$ cat config.mk
export PLATFORM = asap7
export DESIGN_NAME = sw_stream_cmd_rx
export DESIGN_NICKNAME = d
export VERILOG_FILES = /design/src/rtl/sw_stream_pkg.sv /design/src/rtl/sw_stream_skid.sv /design/src/rtl/sw_stream_cmd_rx.sv
export SDC_FILE = /design/constraint.sdc
export NUM_CORES = 1
export LEC_CHECK = 0
export BUFFER_PORTS_ARGS = -buffer_cell BUFx4_ASAP7_75t_R
export CAP_MARGIN = 20
export CORE_UTILIZATION = 55
export CORNER = WC
export CTS_BUF_LIST = BUFx4_ASAP7_75t_R BUFx8_ASAP7_75t_R
export DETAILED_ROUTE_END_ITERATION = 16
export GPL_TIMING_DRIVEN = 0
export PLACE_DENSITY = 0.82
export SYNTH_ARGS = -nofsm -noshare
export SYNTH_HDL_FRONTEND = slang
export SYNTH_SLANG_ARGS = --single-unit
$ cat constraint.sdc
# times in ps, capacitances in fF
create_clock -name clk -period 3120 [get_ports clk]
set_clock_uncertainty 15 [all_clocks]
set_input_delay 156 -clock clk [delete_from_list [all_inputs] [get_ports clk]]
set_output_delay 156 -clock clk [all_outputs]
set_load 10 [all_outputs]
$ cat src/rtl/sw_stream_pkg.sv
// Shared definitions for the Smith-Waterman command receiver and result transmitter.
// Header layout, FSM states and default stream widths.
package sw_stream_pkg;

    localparam int unsigned DEF_DATA_W = 128;
    localparam int unsigned DEF_QID_W  = 16;
    localparam int unsigned DEF_CNT_W  = 32;

    // Header word field offsets; every field is FIELD_W bits wide
    localparam int unsigned FIELD_W  = 32;
    localparam int unsigned THR_LSB  = 0;
    localparam int unsigned ADDR_LSB = 32;
    localparam int unsigned NUMQ_LSB = 64;
    localparam int unsigned RLEN_LSB = 96;

    // Result word packing used by the transmitter side
    localparam int unsigned RES_LOC_LSB = 0;
    localparam int unsigned RES_QID_LSB = 32;

    typedef enum logic [1:0] {
        IDLE  = 2'd0,
        CFG   = 2'd1,
        QUERY = 2'd2,
        DRAIN = 2'd3
    } rx_state_t;

endpackage

$ cat src/rtl/sw_stream_skid.sv
// One-entry output register for query beats; accepts a new beat whenever it is
// empty or being drained in the same cycle.
module sw_stream_skid
    import sw_stream_pkg::*;
#(
    parameter int unsigned DATA_W = DEF_DATA_W,
    parameter int unsigned QID_W  = DEF_QID_W
) (
    input  logic              clk,
    input  logic              rst,
    input  logic              load,
    input  logic [DATA_W-1:0] in_data,
    input  logic [QID_W-1:0]  in_id,
    input  logic              in_last,
    output logic              in_rdy_c,
    input  logic              out_rdy,
    output logic              out_valid,
    output logic [DATA_W-1:0] out_data,
    output logic [QID_W-1:0]  out_id,
    output logic              out_last
);

    assign in_rdy_c = !out_valid || out_rdy;

    // A load wins over a drain so back-to-back beats keep out_valid high
    always_ff @(posedge clk or posedge rst) begin
        if (rst) begin
            out_valid <= 1'b0;
            out_data  <= '0;
            out_id    <= '0;
            out_last  <= 1'b0;
        end else if (load) begin
            out_valid <= 1'b1;
            out_data  <= in_data;
            out_id    <= in_id;
            out_last  <= in_last;
        end else if (out_valid && out_rdy) begin
            out_valid <= 1'b0;
        end
    end

endmodule

$ cat src/rtl/sw_stream_cmd_rx.sv
// Host-to-card command stream receiver: decodes one header into a config beat,
// then forwards the announced number of query words tagged with a running ID.
module sw_stream_cmd_rx
    import sw_stream_pkg::*;
#(
    parameter int unsigned DATA_W = DEF_DATA_W,
    parameter int unsigned QID_W  = DEF_QID_W,
    parameter int unsigned CNT_W  = DEF_CNT_W
) (
    input  logic               clk,
    input  logic               rst,
    input  logic               s_in_valid,
    output logic               s_in_rdy,
    input  logic [DATA_W-1:0]  s_in_data,
    output logic               cfg_valid,
    input  logic               cfg_rdy,
    output logic [FIELD_W-1:0] cfg_threshold,
    output logic [FIELD_W-1:0] cfg_ref_addr,
    output logic [CNT_W-1:0]   cfg_num_q,
    output logic [FIELD_W-1:0] cfg_ref_len,
    output logic               q_valid,
    input  logic               q_rdy,
    output logic [DATA_W-1:0]  q_data,
    output logic [QID_W-1:0]   q_id,
    output logic               q_last,
    output logic               busy
);

    rx_state_t        state;
    logic [CNT_W-1:0] remaining;
    logic [QID_W-1:0] qid_ctr;
    logic             skid_rdy;
    logic             in_acc;
    logic             q_load;

    // Input ready depends on state; held low while reset is asserted
    always_comb begin
        s_in_rdy = 1'b0;
        if (!rst) begin
            case (state)
                IDLE:    s_in_rdy = 1'b1;
                QUERY:   s_in_rdy = skid_rdy;
                default: s_in_rdy = 1'b0;
            endcase
        end
    end

    assign in_acc = s_in_valid && s_in_rdy;
    assign q_load = in_acc && (state == QUERY);
    assign busy   = (state != IDLE);

    always_ff @(posedge clk or posedge rst) begin
        if (rst) begin
            state         <= IDLE;
            cfg_valid     <= 1'b0;
            cfg_threshold <= '0;
            cfg_ref_addr  <= '0;
            cfg_num_q     <= '0;
            cfg_ref_len   <= '0;
            remaining     <= '0;
            qid_ctr       <= '0;
        end else begin
            case (state)
                IDLE: begin
                    if (in_acc) begin
                        cfg_threshold <= s_in_data[THR_LSB +: FIELD_W];
                        cfg_ref_addr  <= s_in_data[ADDR_LSB +: FIELD_W];
                        cfg_num_q     <= s_in_data[NUMQ_LSB +: CNT_W];
                        cfg_ref_len   <= s_in_data[RLEN_LSB +: FIELD_W];
                        remaining     <= s_in_data[NUMQ_LSB +: CNT_W];
                        cfg_valid     <= 1'b1;
                        state         <= CFG;
                    end
                end
                CFG: begin
                    // An empty command skips straight back to IDLE
                    if (cfg_rdy) begin
                        cfg_valid <= 1'b0;
                        state     <= (remaining == '0) ? IDLE : QUERY;
                    end
                end
                QUERY: begin
                    if (in_acc) begin
                        qid_ctr   <= qid_ctr + QID_W'(1);
                        remaining <= remaining - CNT_W'(1);
                        if (remaining == CNT_W'(1)) begin
                            state <= DRAIN;
                        end
                    end
                end
                DRAIN: begin
                    if (q_valid && q_rdy && q_last) begin
                        state <= IDLE;
                    end
                end
                default: state <= IDLE;
            endcase
        end
    end

    sw_stream_skid #(
        .DATA_W (DATA_W),
        .QID_W  (QID_W)
    ) u_skid (
        .clk       (clk),
        .rst       (rst),
        .load      (q_load),
        .in_data   (s_in_data),
        .in_id     (qid_ctr),
        .in_last   (remaining == CNT_W'(1)),
        .in_rdy_c  (skid_rdy),
        .out_rdy   (q_rdy),
        .out_valid (q_valid),
        .out_data  (q_data),
        .out_id    (q_id),
        .out_last  (q_last)
    );

endmodule
# ---- Word-level counts from Yosys, hierarchy flattened
# Index checks and enable logic that the tools add are counted.
dict set report totals {
  ff_bits 325
  in_bits 133
}
dict set report op_classes {
  n_addsub 2
  eq_ne 9
  muxes 17
  n_reduce_logical 17
}
# operator n
set ops {}
lappend ops {{32-bit 2-to-1 mux} 2}
lappend ops {{32-bit one-hot mux with 2 select lines} 1}
lappend ops {{32-bit by 1-bit == test with 1-bit output (second input constant)} 1}
lappend ops {{32-bit logical NOT} 1}
lappend ops {{32-bit by 1-bit subtractor with 32-bit output (second input constant)} 1}
lappend ops {{16-bit by 1-bit adder with 16-bit output (second input constant)} 1}
lappend ops {{2-bit 2-to-1 mux} 6}
lappend ops {{2-bit inequality test (second input constant)} 4}
lappend ops {{2-bit one-hot mux with 4 select lines} 1}
lappend ops {{2-bit nonzero test} 4}
lappend ops {{3-bit AND reduction} 2}
lappend ops {{1-bit 2-to-1 mux} 5}
lappend ops {{5-bit AND reduction} 1}
lappend ops {{2-bit == test (second input constant)} 2}
lappend ops {{1-bit logical AND} 4}
lappend ops {{1-bit one-hot mux with 2 select lines} 2}
lappend ops {{2-bit AND reduction} 2}
lappend ops {{2-bit by 1-bit == test with 1-bit output (second input constant)} 1}
lappend ops {{2-bit logical NOT} 1}
lappend ops {{2-bit by 1-bit inequality test with 1-bit output (second input constant)} 1}
lappend ops {{1-bit logical NOT} 1}
lappend ops {{1-bit logical OR} 1}

# ---- Depth between registers and ports, before layout
# Gate-level depths: netlist of run 1.
dict set report logic_depth {
  ltp_word 7
  mapped_depth 7
}

# ---- Hierarchy
# Synthesis of run 1 repeated with hierarchy kept, for this count alone.
dict set report hier_totals {
  cells_unflattened 1506
  area_unflattened_um2 221.529
}
# module instances cells_each area_per_inst_um2 seq_area_each_um2
set modules_own_cells {}
lappend modules_own_cells {sw_stream_cmd_rx 1 886 128.100 67.855}
lappend modules_own_cells {sw_stream_skid 1 620 93.429 55.346}

# ---- Least setup slack after synthesis of run 1
# Ideal clock, no wire load.
dict set report synth_path {
  path_type {input-to-reg}
  startpoint {in rst}
  endpoint {reg u_skid.out_last}
  setup_time_ps 35.7
  t_arrival_ps 2302.1
  required_time_ps 3069.3
  path_slack_ps 767.2
  stages 7
  path_buffers 3
  path_cell_list {INVx1 > AND4x1 > BUFx2 > AND2x2 > BUFx2 > BUFx2 > OA21x2}
}
dict set report synth_via {
  elab_chain_len 3
}
# element line_no
set synth_lines {}
lappend synth_lines {{start, declared} sw_stream_cmd_rx.sv:11} ;# input logic rst,
lappend synth_lines {{1-bit 2-to-1 mux} sw_stream_cmd_rx.sv:39} ;# if (!rst) begin
lappend synth_lines {{1-bit logical AND} sw_stream_cmd_rx.sv:48} ;# assign in_acc = s_in_valid && s_in_rdy;
lappend synth_lines {{1-bit logical AND} sw_stream_cmd_rx.sv:49} ;# assign q_load = in_acc && (state == QUERY);
lappend synth_lines {{end signal, assigned} sw_stream_skid.sv:36} ;# out_last <= in_last;
lappend synth_lines {{end, declared} sw_stream_skid.sv:20} ;# output logic out_last
# No other way between the ends.
# A chain may end at the register's enable or synchronous reset.

# ---- Final worst setup path of run 1
dict set report layout_path {
  startpoint {in rst}
  endpoint {out s_in_rdy}
}
dict set report layout_via {
  elab_chain_len 1
}
# element line_no
set layout_lines {}
lappend layout_lines {{1-bit 2-to-1 mux} sw_stream_cmd_rx.sv:39}
lappend layout_lines {{end, declared} sw_stream_cmd_rx.sv:13} ;# output logic s_in_rdy,
# No other way between the ends.

==> results.cfg, run 1 <==
[timing]
worst_slew_pin_slew_ps = 133.2
fmax_mhz = 1494
hold_ws_ps = 24.77
final_hold_viol_count = 0
slew_headroom_pct = 58.38
rsz0062_at_grt = false
final-setup-viol-count = 0
maxSlewViolCount = 0
period_needed_ps = 669.2
final.setup.tns_ps = 0
period_share_pct = 21.45

[global_route]
grt_max_degree = 42
gr-total-overflow = 0
grt_pass1_vias = 15570
grt_use_total_pct = 14.36
grt_pass1_wl_um = 8755

[synth]
synth_comb_area_leader = compound AO/OA/AOI/OAI gates
yosys.area_share.simple_pct = 10.16
synthAdderAreaFrac_pct = 0
syn_area_um2 = 219.5
synthXorXnorAreaFrac_pct = 0.8768
ys_ff_latch = 325
synth_warnings = 1
avgSynthCellArea_um2 = 0.1475
synth-seq-area-share_pct = 56.13
yosysUniqueCellTypes = 28
synth_compound_area_share_pct = 23.66
syn_inst = 1488

[run_status]
outcome = finished clean

[setup_path]
crit_path_top_delay_cell = BUFx16f
critical_path.max_stage_delay_ps = 58
endpoint_kind = primary output
startpoint_type = input port
crit_required_ps = 2949
critPathMaxFanout = 38
worstPathCellList = BUFx4 -> INVx4 -> BUFx16f -> BUFx16f -> AND3x1 -> BUFx2 -> BUFx4
critical_path.top_delay_family = buffers and inverters
worstPathArrival_ps = 498
worstSetupPathType = input port to primary output
crit_buf_inv = 6

[detailed_routing]
drtIter0Drc = 457
first_pass_iters = 4
vias = 17090
avgRoutedWirePerCell_um = 2.379
routed_via_density = 7.002
wirelength_um = 5804
drc = 0
final_antenna_net_count = 0

[pwr]
leakage_uw = 4.169
cellPowerDensity_nw_per_um2 = 506.8
ir_drop_mv = 0.3136

[cts]
cts_setup_buffers = 0
ctsHoldBuffers = 0
htreeDepth = 2
cts_resized = 0
clkTransAtPathRegs_ps = 23
cts_tree = done
root_buffer = BUFx4
clock_tree.buffer_depth = 3
cts_num_sinks = 325
clock_latency_ps = 149
cts_inserted_buffers = 40

[finish]
syn2layout_area_growth_pct = 33.03
layout.cells.non_filler = 2440
nNetsFinal = 2405
finalInstanceArea_um2 = 292.0
n_antenna_cell = 0
layout_commonest_cell = BUFx4
nFillCells = 2005
final_layout_size_suffix_gt1_share_pct = 45.42
final_cell_mix = 431 x BUFx4, 325 x DFFASRHQNx1, 325 x TIEHIx1
fin_util_pct = 74.35

[die]
die_x_um = 21.98
start_util_pct = 55.89
die-area_um2 = 483.0
pin_count = 410
die_h_um = 21.98
coreArea_um2 = 392.7
row_count = 73

[placed_design]
place_area_um2 = 282.6
io_buffers = 409
gp_congestion = 0.6013
place_hpwl_um = 4431
dp.cells = 2376

[run]
maxCapViolCount = 0

[min_path]
worst_hold_path_type = input port to asynchronous set/reset pin
logic make-up after synthesis:
| family | after synthesis |
|---|---|
| AOI/OAI and AO/OA | 514 |
| buffers and inverters | 390 |
| DFF | 325 |
| and+or+nand+nor | 246 |
| xor gates and xnor gates | 12 |
| other | 1 |
Yosys cell counts:
| library cell | n | area [um^2] |
|---|---|---|
| OR4x1 | 4 | 0.4082 |
| NOR2x1 | 6 | 0.5249 |
| NAND2x1 | 22 | 1.925 |
| AO22x1 | 4 | 0.5249 |
| AO31x2 | 1 | 0.2333 |
| AOI22x1 | 10 | 1.458 |
| DFFASRHQNx1 | 325 | 123.2 |
| XOR2x2 | 12 | 1.925 |
| OR5x1 | 3 | 0.3499 |
| OA21x2 | 292 | 29.80 |
| OAI22x1 | 14 | 2.041 |
| AO21x1 | 160 | 14.00 |
| OA211x2 | 2 | 0.2333 |
| TIEHIx1 | 1 | 0.04374 |
| AND4x1 | 26 | 2.654 |
| AND5x1 | 8 | 0.9331 |
| BUFx2 | 98 | 7.144 |
| AND4x2 | 1 | 0.1166 |
| OR3x1 | 10 | 0.8748 |
| AND2x2 | 16 | 1.400 |
| AOI21x1 | 12 | 1.400 |
| INVx1 | 288 | 12.60 |
| OAI21x1 | 10 | 1.166 |
| AO32x1 | 8 | 0.9331 |
| OA22x2 | 1 | 0.1458 |
| OR2x2 | 132 | 11.55 |
| AND3x1 | 18 | 1.575 |
| BUFx3 | 4 | 0.3499 |
flip-flops by register name, indices dropped and copies added, names as in the netlist:
signal	cells
state	2
u_skid.out_last	1
cfg_ref_addr	32
qid_ctr	16
cfg_threshold	32
cfg_valid	1
remaining	32
cfg_ref_len	32
u_skid.out_data	128
u_skid.out_valid	1
cfg_num_q	32
u_skid.out_id	16
final timing paths:
| kind | startpoint | end | slack, ps | cells past startpoint |
|---|---|---|---|---|
| min in group clk | s_in_data[72] | remaining[8] | 38 | 3 |
| setup / recovery | rst | s_in_rdy | 2451 | 7 |
| hold / removal | rst | remaining[2] | 25 | 2 |
| hold reg to reg | remaining[19] | remaining[19] | 68 | 1 |
| setup reg to reg | state[1] | u_skid.out_data[71] | 2523 | 7 |
| max in group asynchronous | rst | u_skid.out_data[31] | 2763 | 7 |
per-stage QoR:
stage	power (uW)	setup slack, ps
finish	148.0	2451
global route	152.2	2440
CTS	148.0	2455
detailed placement	72.25	2362
global placement	71.71	183.0
floorplan	65.41	767.2
metal layers:
layer | share of wire [%] | global-route usage [%] | up-vias | wire length [um]
M7 | 0 | 0 | - | 0
M6 | 0.017 | 0 | 0 | 1
M5 | 5.3 | 4.711 | 2 | 310
M4 | 16 | 6.345 | 322 | 931
M3 | 47 | 28.22 | 1498 | 2725
M2 | 32 | 31.84 | 9243 | 1834
M1 | - | - | 6021 | -
power breakdown:
group | switching [uW] | internal (uW) | total (uW)
registers | 0.264 | 56.4 | 57.3
clock network | 33.1 | 43.7 | 76.9
logic | 6.03 | 4.39 | 13.8
total | 39.4 | 104 | 148
cell type report:
class,count,area (um^2),share of cell area (%)
plain buffers,102,7.494,2.567
tie cells,325,14.22,4.868
multi-input cells,772,76.17,26.08
well taps,146,4.257,1.458
clock buffers,62,9.244,3.166
clock inverters,2,0.1458,0.04993
repair buffers,418,44.63,15.28
flip-flops and latches,325,123.2,42.19
inverters,288,12.64,4.329
Power figures use the tool's default switching activity.
==> run 2: changes to the inputs <==
--- a/config.mk
+++ b/config.mk
@@ -7,12 +7,12 @@
 export LEC_CHECK = 0
 export BUFFER_PORTS_ARGS = -buffer_cell BUFx4_ASAP7_75t_R
 export CAP_MARGIN = 20
-export CORE_UTILIZATION = 55
+export CORE_UTILIZATION = 51
 export CORNER = WC
 export CTS_BUF_LIST = BUFx4_ASAP7_75t_R BUFx8_ASAP7_75t_R
 export DETAILED_ROUTE_END_ITERATION = 16
 export GPL_TIMING_DRIVEN = 0
-export PLACE_DENSITY = 0.82
+export PLACE_DENSITY = 0.8
 export SYNTH_ARGS = -nofsm -noshare
 export SYNTH_HDL_FRONTEND = slang
 export SYNTH_SLANG_ARGS = --single-unit
==> constraint.sdc (replaced) <==
# times in ps, capacitances in fF
create_clock -name clk -period 565 [get_ports clk]
set_clock_uncertainty 15 [all_clocks]
set_input_delay 28.25 -clock clk [delete_from_list [all_inputs] [get_ports clk]]
set_output_delay 28.25 -clock clk [all_outputs]
set_load 10 [all_outputs]
==> results.cfg, run 2 (same netlist as run 1, synthesis figures left out) <==
[run_status]
outcome = finished clean

[timing]
worst_slew_pin_slew_ps = 241.2
final_hold_viol_count = 0
period_needed_ps = 550.2
fmax_mhz = 1817
final-setup-viol-count = 0
rsz0062_at_grt = false
slew_headroom_pct = 24.63
maxSlewViolCount = 0
final.setup.tns_ps = 0
period_share_pct = 97.39

[cts]
cts_num_sinks = 325
root_buffer = BUFx4
htreeDepth = 2
clock_tree.buffer_depth = 3
cts_inserted_buffers = 41
cts_tree = done
clkTransAtPathRegs_ps = 23
cts_setup_buffers = 0
clock_latency_ps = 151

[pwr]
leakage_uw = 4.828
ir_drop_mv = 2.001
cellPowerDensity_nw_per_um2 = 2604

[detailed_routing]
drc = 0
avgRoutedWirePerCell_um = 2.448
drtIter0Drc = 614
first_pass_iters = 6
routed_via_density = 6.895
vias = 20610
final_antenna_net_count = 0
wirelength_um = 7318

[finish]
syn2layout_area_growth_pct = 51.05
finalInstanceArea_um2 = 331.5
largest_reg_flops = 128
final_layout_size_suffix_gt1_share_pct = 55.90
n_antenna_cell = 0
nNetsFinal = 2945
layout_commonest_cell = BUFx2
largest_register = u_skid.out_data
final_cell_mix = 637 x BUFx2, 429 x BUFx4, 325 x DFFASRHQNx1, 325 x TIEHIx1, 292 x OA21x2

[min_path]
min_path_cells = 6
worst_hold_path_type = input port to register

[die]
die-area_um2 = 517.3
start_util_pct = 51.72
die_h_um = 22.75
coreArea_um2 = 424.4
die_x_um = 22.75
row_count = 76
pin_count = 410

[setup_path]
critPathMaxFanout = 10
critical_path.max_stage_delay_ps = 118
endpoint_kind = register
cp_common_cell = BUFx2
worstPathArrival_ps = 650
crit_path_top_delay_cell = DFFASRHQNx1
startpoint_type = register
crit_required_ps = 665
worstSetupPathType = register to register
worstPathCellList = OR3x1 -> AND4x1 -> BUFx2 -> NAND2x1 -> BUFx2 -> BUFx2 -> OA21x2 -> BUFx2
ff2ff_path_depth = 8

[global_route]
grt_use_total_pct = 15.68
grt_pass1_wl_um = 10230
grt_max_degree = 93
grt_pass1_vias = 18530
gr-total-overflow = 0

[placed_design]
place_hpwl_um = 4446
place_area_um2 = 281.6
gp_congestion = 0.5936
io_buffers = 409

[run]
maxCapViolCount = 0
-- run 2: routing by layer --
layer,vias up,wire [um],global-route usage [%]
M3,2217,3718,33.49
M4,357,1170,6.057
M1,7104,-,-
M7,-,0,0
M2,10930,2071,33.45
M5,2,356,3.915
M6,0,1,0
-- run 2: power by group --
group,internal [uW],switching (uW)
registers,311,1.44
clock network,255,192
logic,51.4,46.6
-- run 2: layout make-up --
type	instances	area, um^2
buffer	101	7.523
clock buffer	64	9.739
clock inverter	4	0.2479
fill	1673	92.85
inverter	288	13.01
multi-input combinational	772	76.22
sequential	325	123.2
tap	152	4.432
tie	325	14.22
timing repair buffer	958	82.96
-- run 2: what timing repair did --
item | CTS | global route
hold endpoints to repair | 525 | 123
endpoints found under the setup margin | 90 | 125
hold buffers | 490 | 56
-- run 2: worst paths after layout --
kind,to,slack (ps),startpoint
setup reg to reg,cfg_num_q[11],15,u_skid.out_valid
max in group asynchronous,u_skid.out_data[27],349,rst
hold / removal,state[1],12,q_rdy
hold reg to reg,remaining[19],68,remaining[19]
setup / recovery,cfg_num_q[11],15,u_skid.out_valid
min in group asynchronous,cfg_num_q[5],21,rst
-- run 2: worst max-delay path, delay by kind of cell (launching register included) --
family | cells | cell delay (ps)
AO/OA/AOI/OAI | 1 | 44
buffers and inverters | 4 | 204
flip-flops | 1 | 118
AND/OR/NAND/NOR | 3 | 130
-- run 2: stage by stage --
step / std cells / power (uW) / worst slack [ps] / hold WS (ps) / util (%)
floorplan: 1812 / 347.7 / 0.5663 / 19.62 / -
global placement: 2373 / 375.9 / -196.3 / 63.93 / 66.03
detailed placement: 2376 / 378.6 / -32.33 / 57.45 / 66.34
CTS: 2934 / 847.5 / 3.537 / -63.81 / 77.14
global route: 2989 / 885.2 / 2.826 / 1.457 / 78.12
finish: 2989 / 863.2 / 14.75 / 11.90 / 78.12
==> run 3: changes to the inputs <==
--- a/config.mk
+++ b/config.mk
@@ -5,14 +5,16 @@
 export SDC_FILE = /design/constraint.sdc
 export NUM_CORES = 1
 export LEC_CHECK = 0
-export BUFFER_PORTS_ARGS = -buffer_cell BUFx4_ASAP7_75t_R
+export BUFFER_PORTS_ARGS = -buffer_cell BUFx2_ASAP7_75t_R
 export CAP_MARGIN = 20
-export CORE_UTILIZATION = 51
+export CELL_PAD_IN_SITES_DETAIL_PLACEMENT = 0
+export CELL_PAD_IN_SITES_GLOBAL_PLACEMENT = 1
+export CORE_UTILIZATION = 40
 export CORNER = WC
 export CTS_BUF_LIST = BUFx4_ASAP7_75t_R BUFx8_ASAP7_75t_R
 export DETAILED_ROUTE_END_ITERATION = 16
 export GPL_TIMING_DRIVEN = 0
-export PLACE_DENSITY = 0.8
+export PLACE_DENSITY_LB_ADDON = 0.1
 export SYNTH_ARGS = -nofsm -noshare
 export SYNTH_HDL_FRONTEND = slang
 export SYNTH_SLANG_ARGS = --single-unit
==> results.cfg, run 3 (same netlist as run 1, synthesis figures left out) <==
[global_route]
grt_pass1_wl_um = 9854
gr-total-overflow = 0
grt_max_degree = 96
grt_use_total_pct = 12.08
grt_pass1_vias = 17530

[placed_design]
io_buffers = 409
place_hpwl_um = 4647
dp.cells = 2396
preCtsSetupSlack_ps = -70.63
gp_congestion = 0.5924

[detailed_routing]
m4_length_um = 762
wirelength_um = 6599
first_pass_iters = 4
avgRoutedWirePerCell_um = 2.264
drtIter0Drc = 299
final_antenna_net_count = 0
routed_via_density = 6.513
drc = 0
vias = 18990
wl_m2_um = 2474
wl_m3_um = 3038

[cts]
clock_latency_ps = 122
clock_tree.buffer_depth = 3
cts_tree = done
cts_num_sinks = 325
clkTransAtPathRegs_ps = 22
htreeDepth = 2
cts_inserted_buffers = 43
cts_setup_buffers = 0
root_buffer = BUFx8

[timing]
final-setup-viol-count = 0
slew_headroom_pct = 34.79
hold_ws_ps = 6.275
final_hold_viol_count = 0
layout_setup_ws_ps = 22.33
worst_slew_pin_slew_ps = 208.7
rsz0062_at_grt = false
final.setup.tns_ps = 0
period_needed_ps = 542.7
maxSlewViolCount = 0
period_share_pct = 96.05
fmax_mhz = 1843

[pwr]
ir_drop_mv = 1.223
cellPowerDensity_nw_per_um2 = 2792
leakage_uw = 4.122

[setup_path]
worstSetupPathType = register to register
ff2ff_path_depth = 6
startpoint_type = register
crit_required_ps = 638
endpoint_kind = register
worstPathArrival_ps = 615
critPathMaxFanout = 10

[die]
die-area_um2 = 646.4
coreArea_um2 = 542.9
start_util_pct = 40.43
die_x_um = 25.43
row_count = 86
pin_count = 410
die_h_um = 25.43

[finish]
syn2layout_area_growth_pct = 43.15
largest_register = u_skid.out_data
nFillCells = 3029
layout.cells.non_filler = 2915
multi_input_area_um2 = 76.24
final_cell_mix = 948 x BUFx2, 325 x DFFASRHQNx1, 325 x TIEHIx1
largest_reg_flops = 128
n_antenna_cell = 0
layout_commonest_cell = BUFx2
final-seq-area_um2 = 123.2
final_layout_size_suffix_gt1_share_pct = 54.43
nNetsFinal = 2848

[run_status]
outcome = finished clean

[min_path]
worst_hold_path_type = input port to register
min_path_cells = 5

[run]
maxCapViolCount = 0
==> run 3: changes by cell type in the layout (fill, tap and decap cells not counted), sizes merged <==
| cell | previous run | this run |
|---|---|---|
| BUF | 1123 | 1029 |
==> run 3: worst paths after layout <==
path | startpoint | to | slack (ps)
max in group asynchronous | rst | cfg_ref_len[21] | 378
min in group asynchronous | rst | state[0] | 11
hold reg to reg | remaining[19] | remaining[19] | 67
setup / recovery | state[1] | qid_ctr[7] | 22
setup reg to reg | state[1] | qid_ctr[7] | 22
hold / removal | s_in_data[62] | u_skid.out_data[62] | 6
==> run 3: critical path, cell delays in order, from the launching register on <==
cell and delay (ps):
DFFASRHQNx1 94, BUFx2 60, OR5x1 89, BUFx2 69, OR3x1 73, OR3x1 54
XOR2x2 51
==> run 3: metrics by stage <==
stage          total power (uW)  cell area, um^2  util (%)
6_report                  877.2            314.2     57.87
3_5_place_dp              371.5            270.2     49.77
2_1_floorplan             347.7            234.0         -
4_1_cts                   879.2            312.4     57.55
5_1_grt                   907.6            314.2     57.87
3_3_place_gp              368.9            268.9     49.52
==> run 3: metal layers <==
metal | GRT usage, % | share of wire [%] | vias up
M7 | 0 | 0 | -
M4 | 4.113 | 12 | 297
M1 | - | - | 6913
M3 | 23.54 | 46 | 1273
M6 | 0 | 0 | 0
M5 | 3.662 | 4.9 | 0
M2 | 28.28 | 37 | 10500
==> run 3: cell type report <==
class                   count  area share (%)
clock inverters             4         0.07424
multi-input cells         772           24.26
inverters                 288           4.139
flip-flops and latches    325           39.21
clock buffers              69           3.494
repair buffers            860           20.33
tie cells                 325           4.524
plain buffers             100           2.366
well taps                 172           1.596
==> run 3: power breakdown <==
part	internal [uW]	switching (uW)
combinational	38.3	41.9
sequential	312	1.48
clock	290	190
total	639	234
==> run 3: repair_timing <==
item,CTS,global route
endpoints found under the hold margin,370,25
hold buffers,423,25
endpoints found under the setup margin,90,156
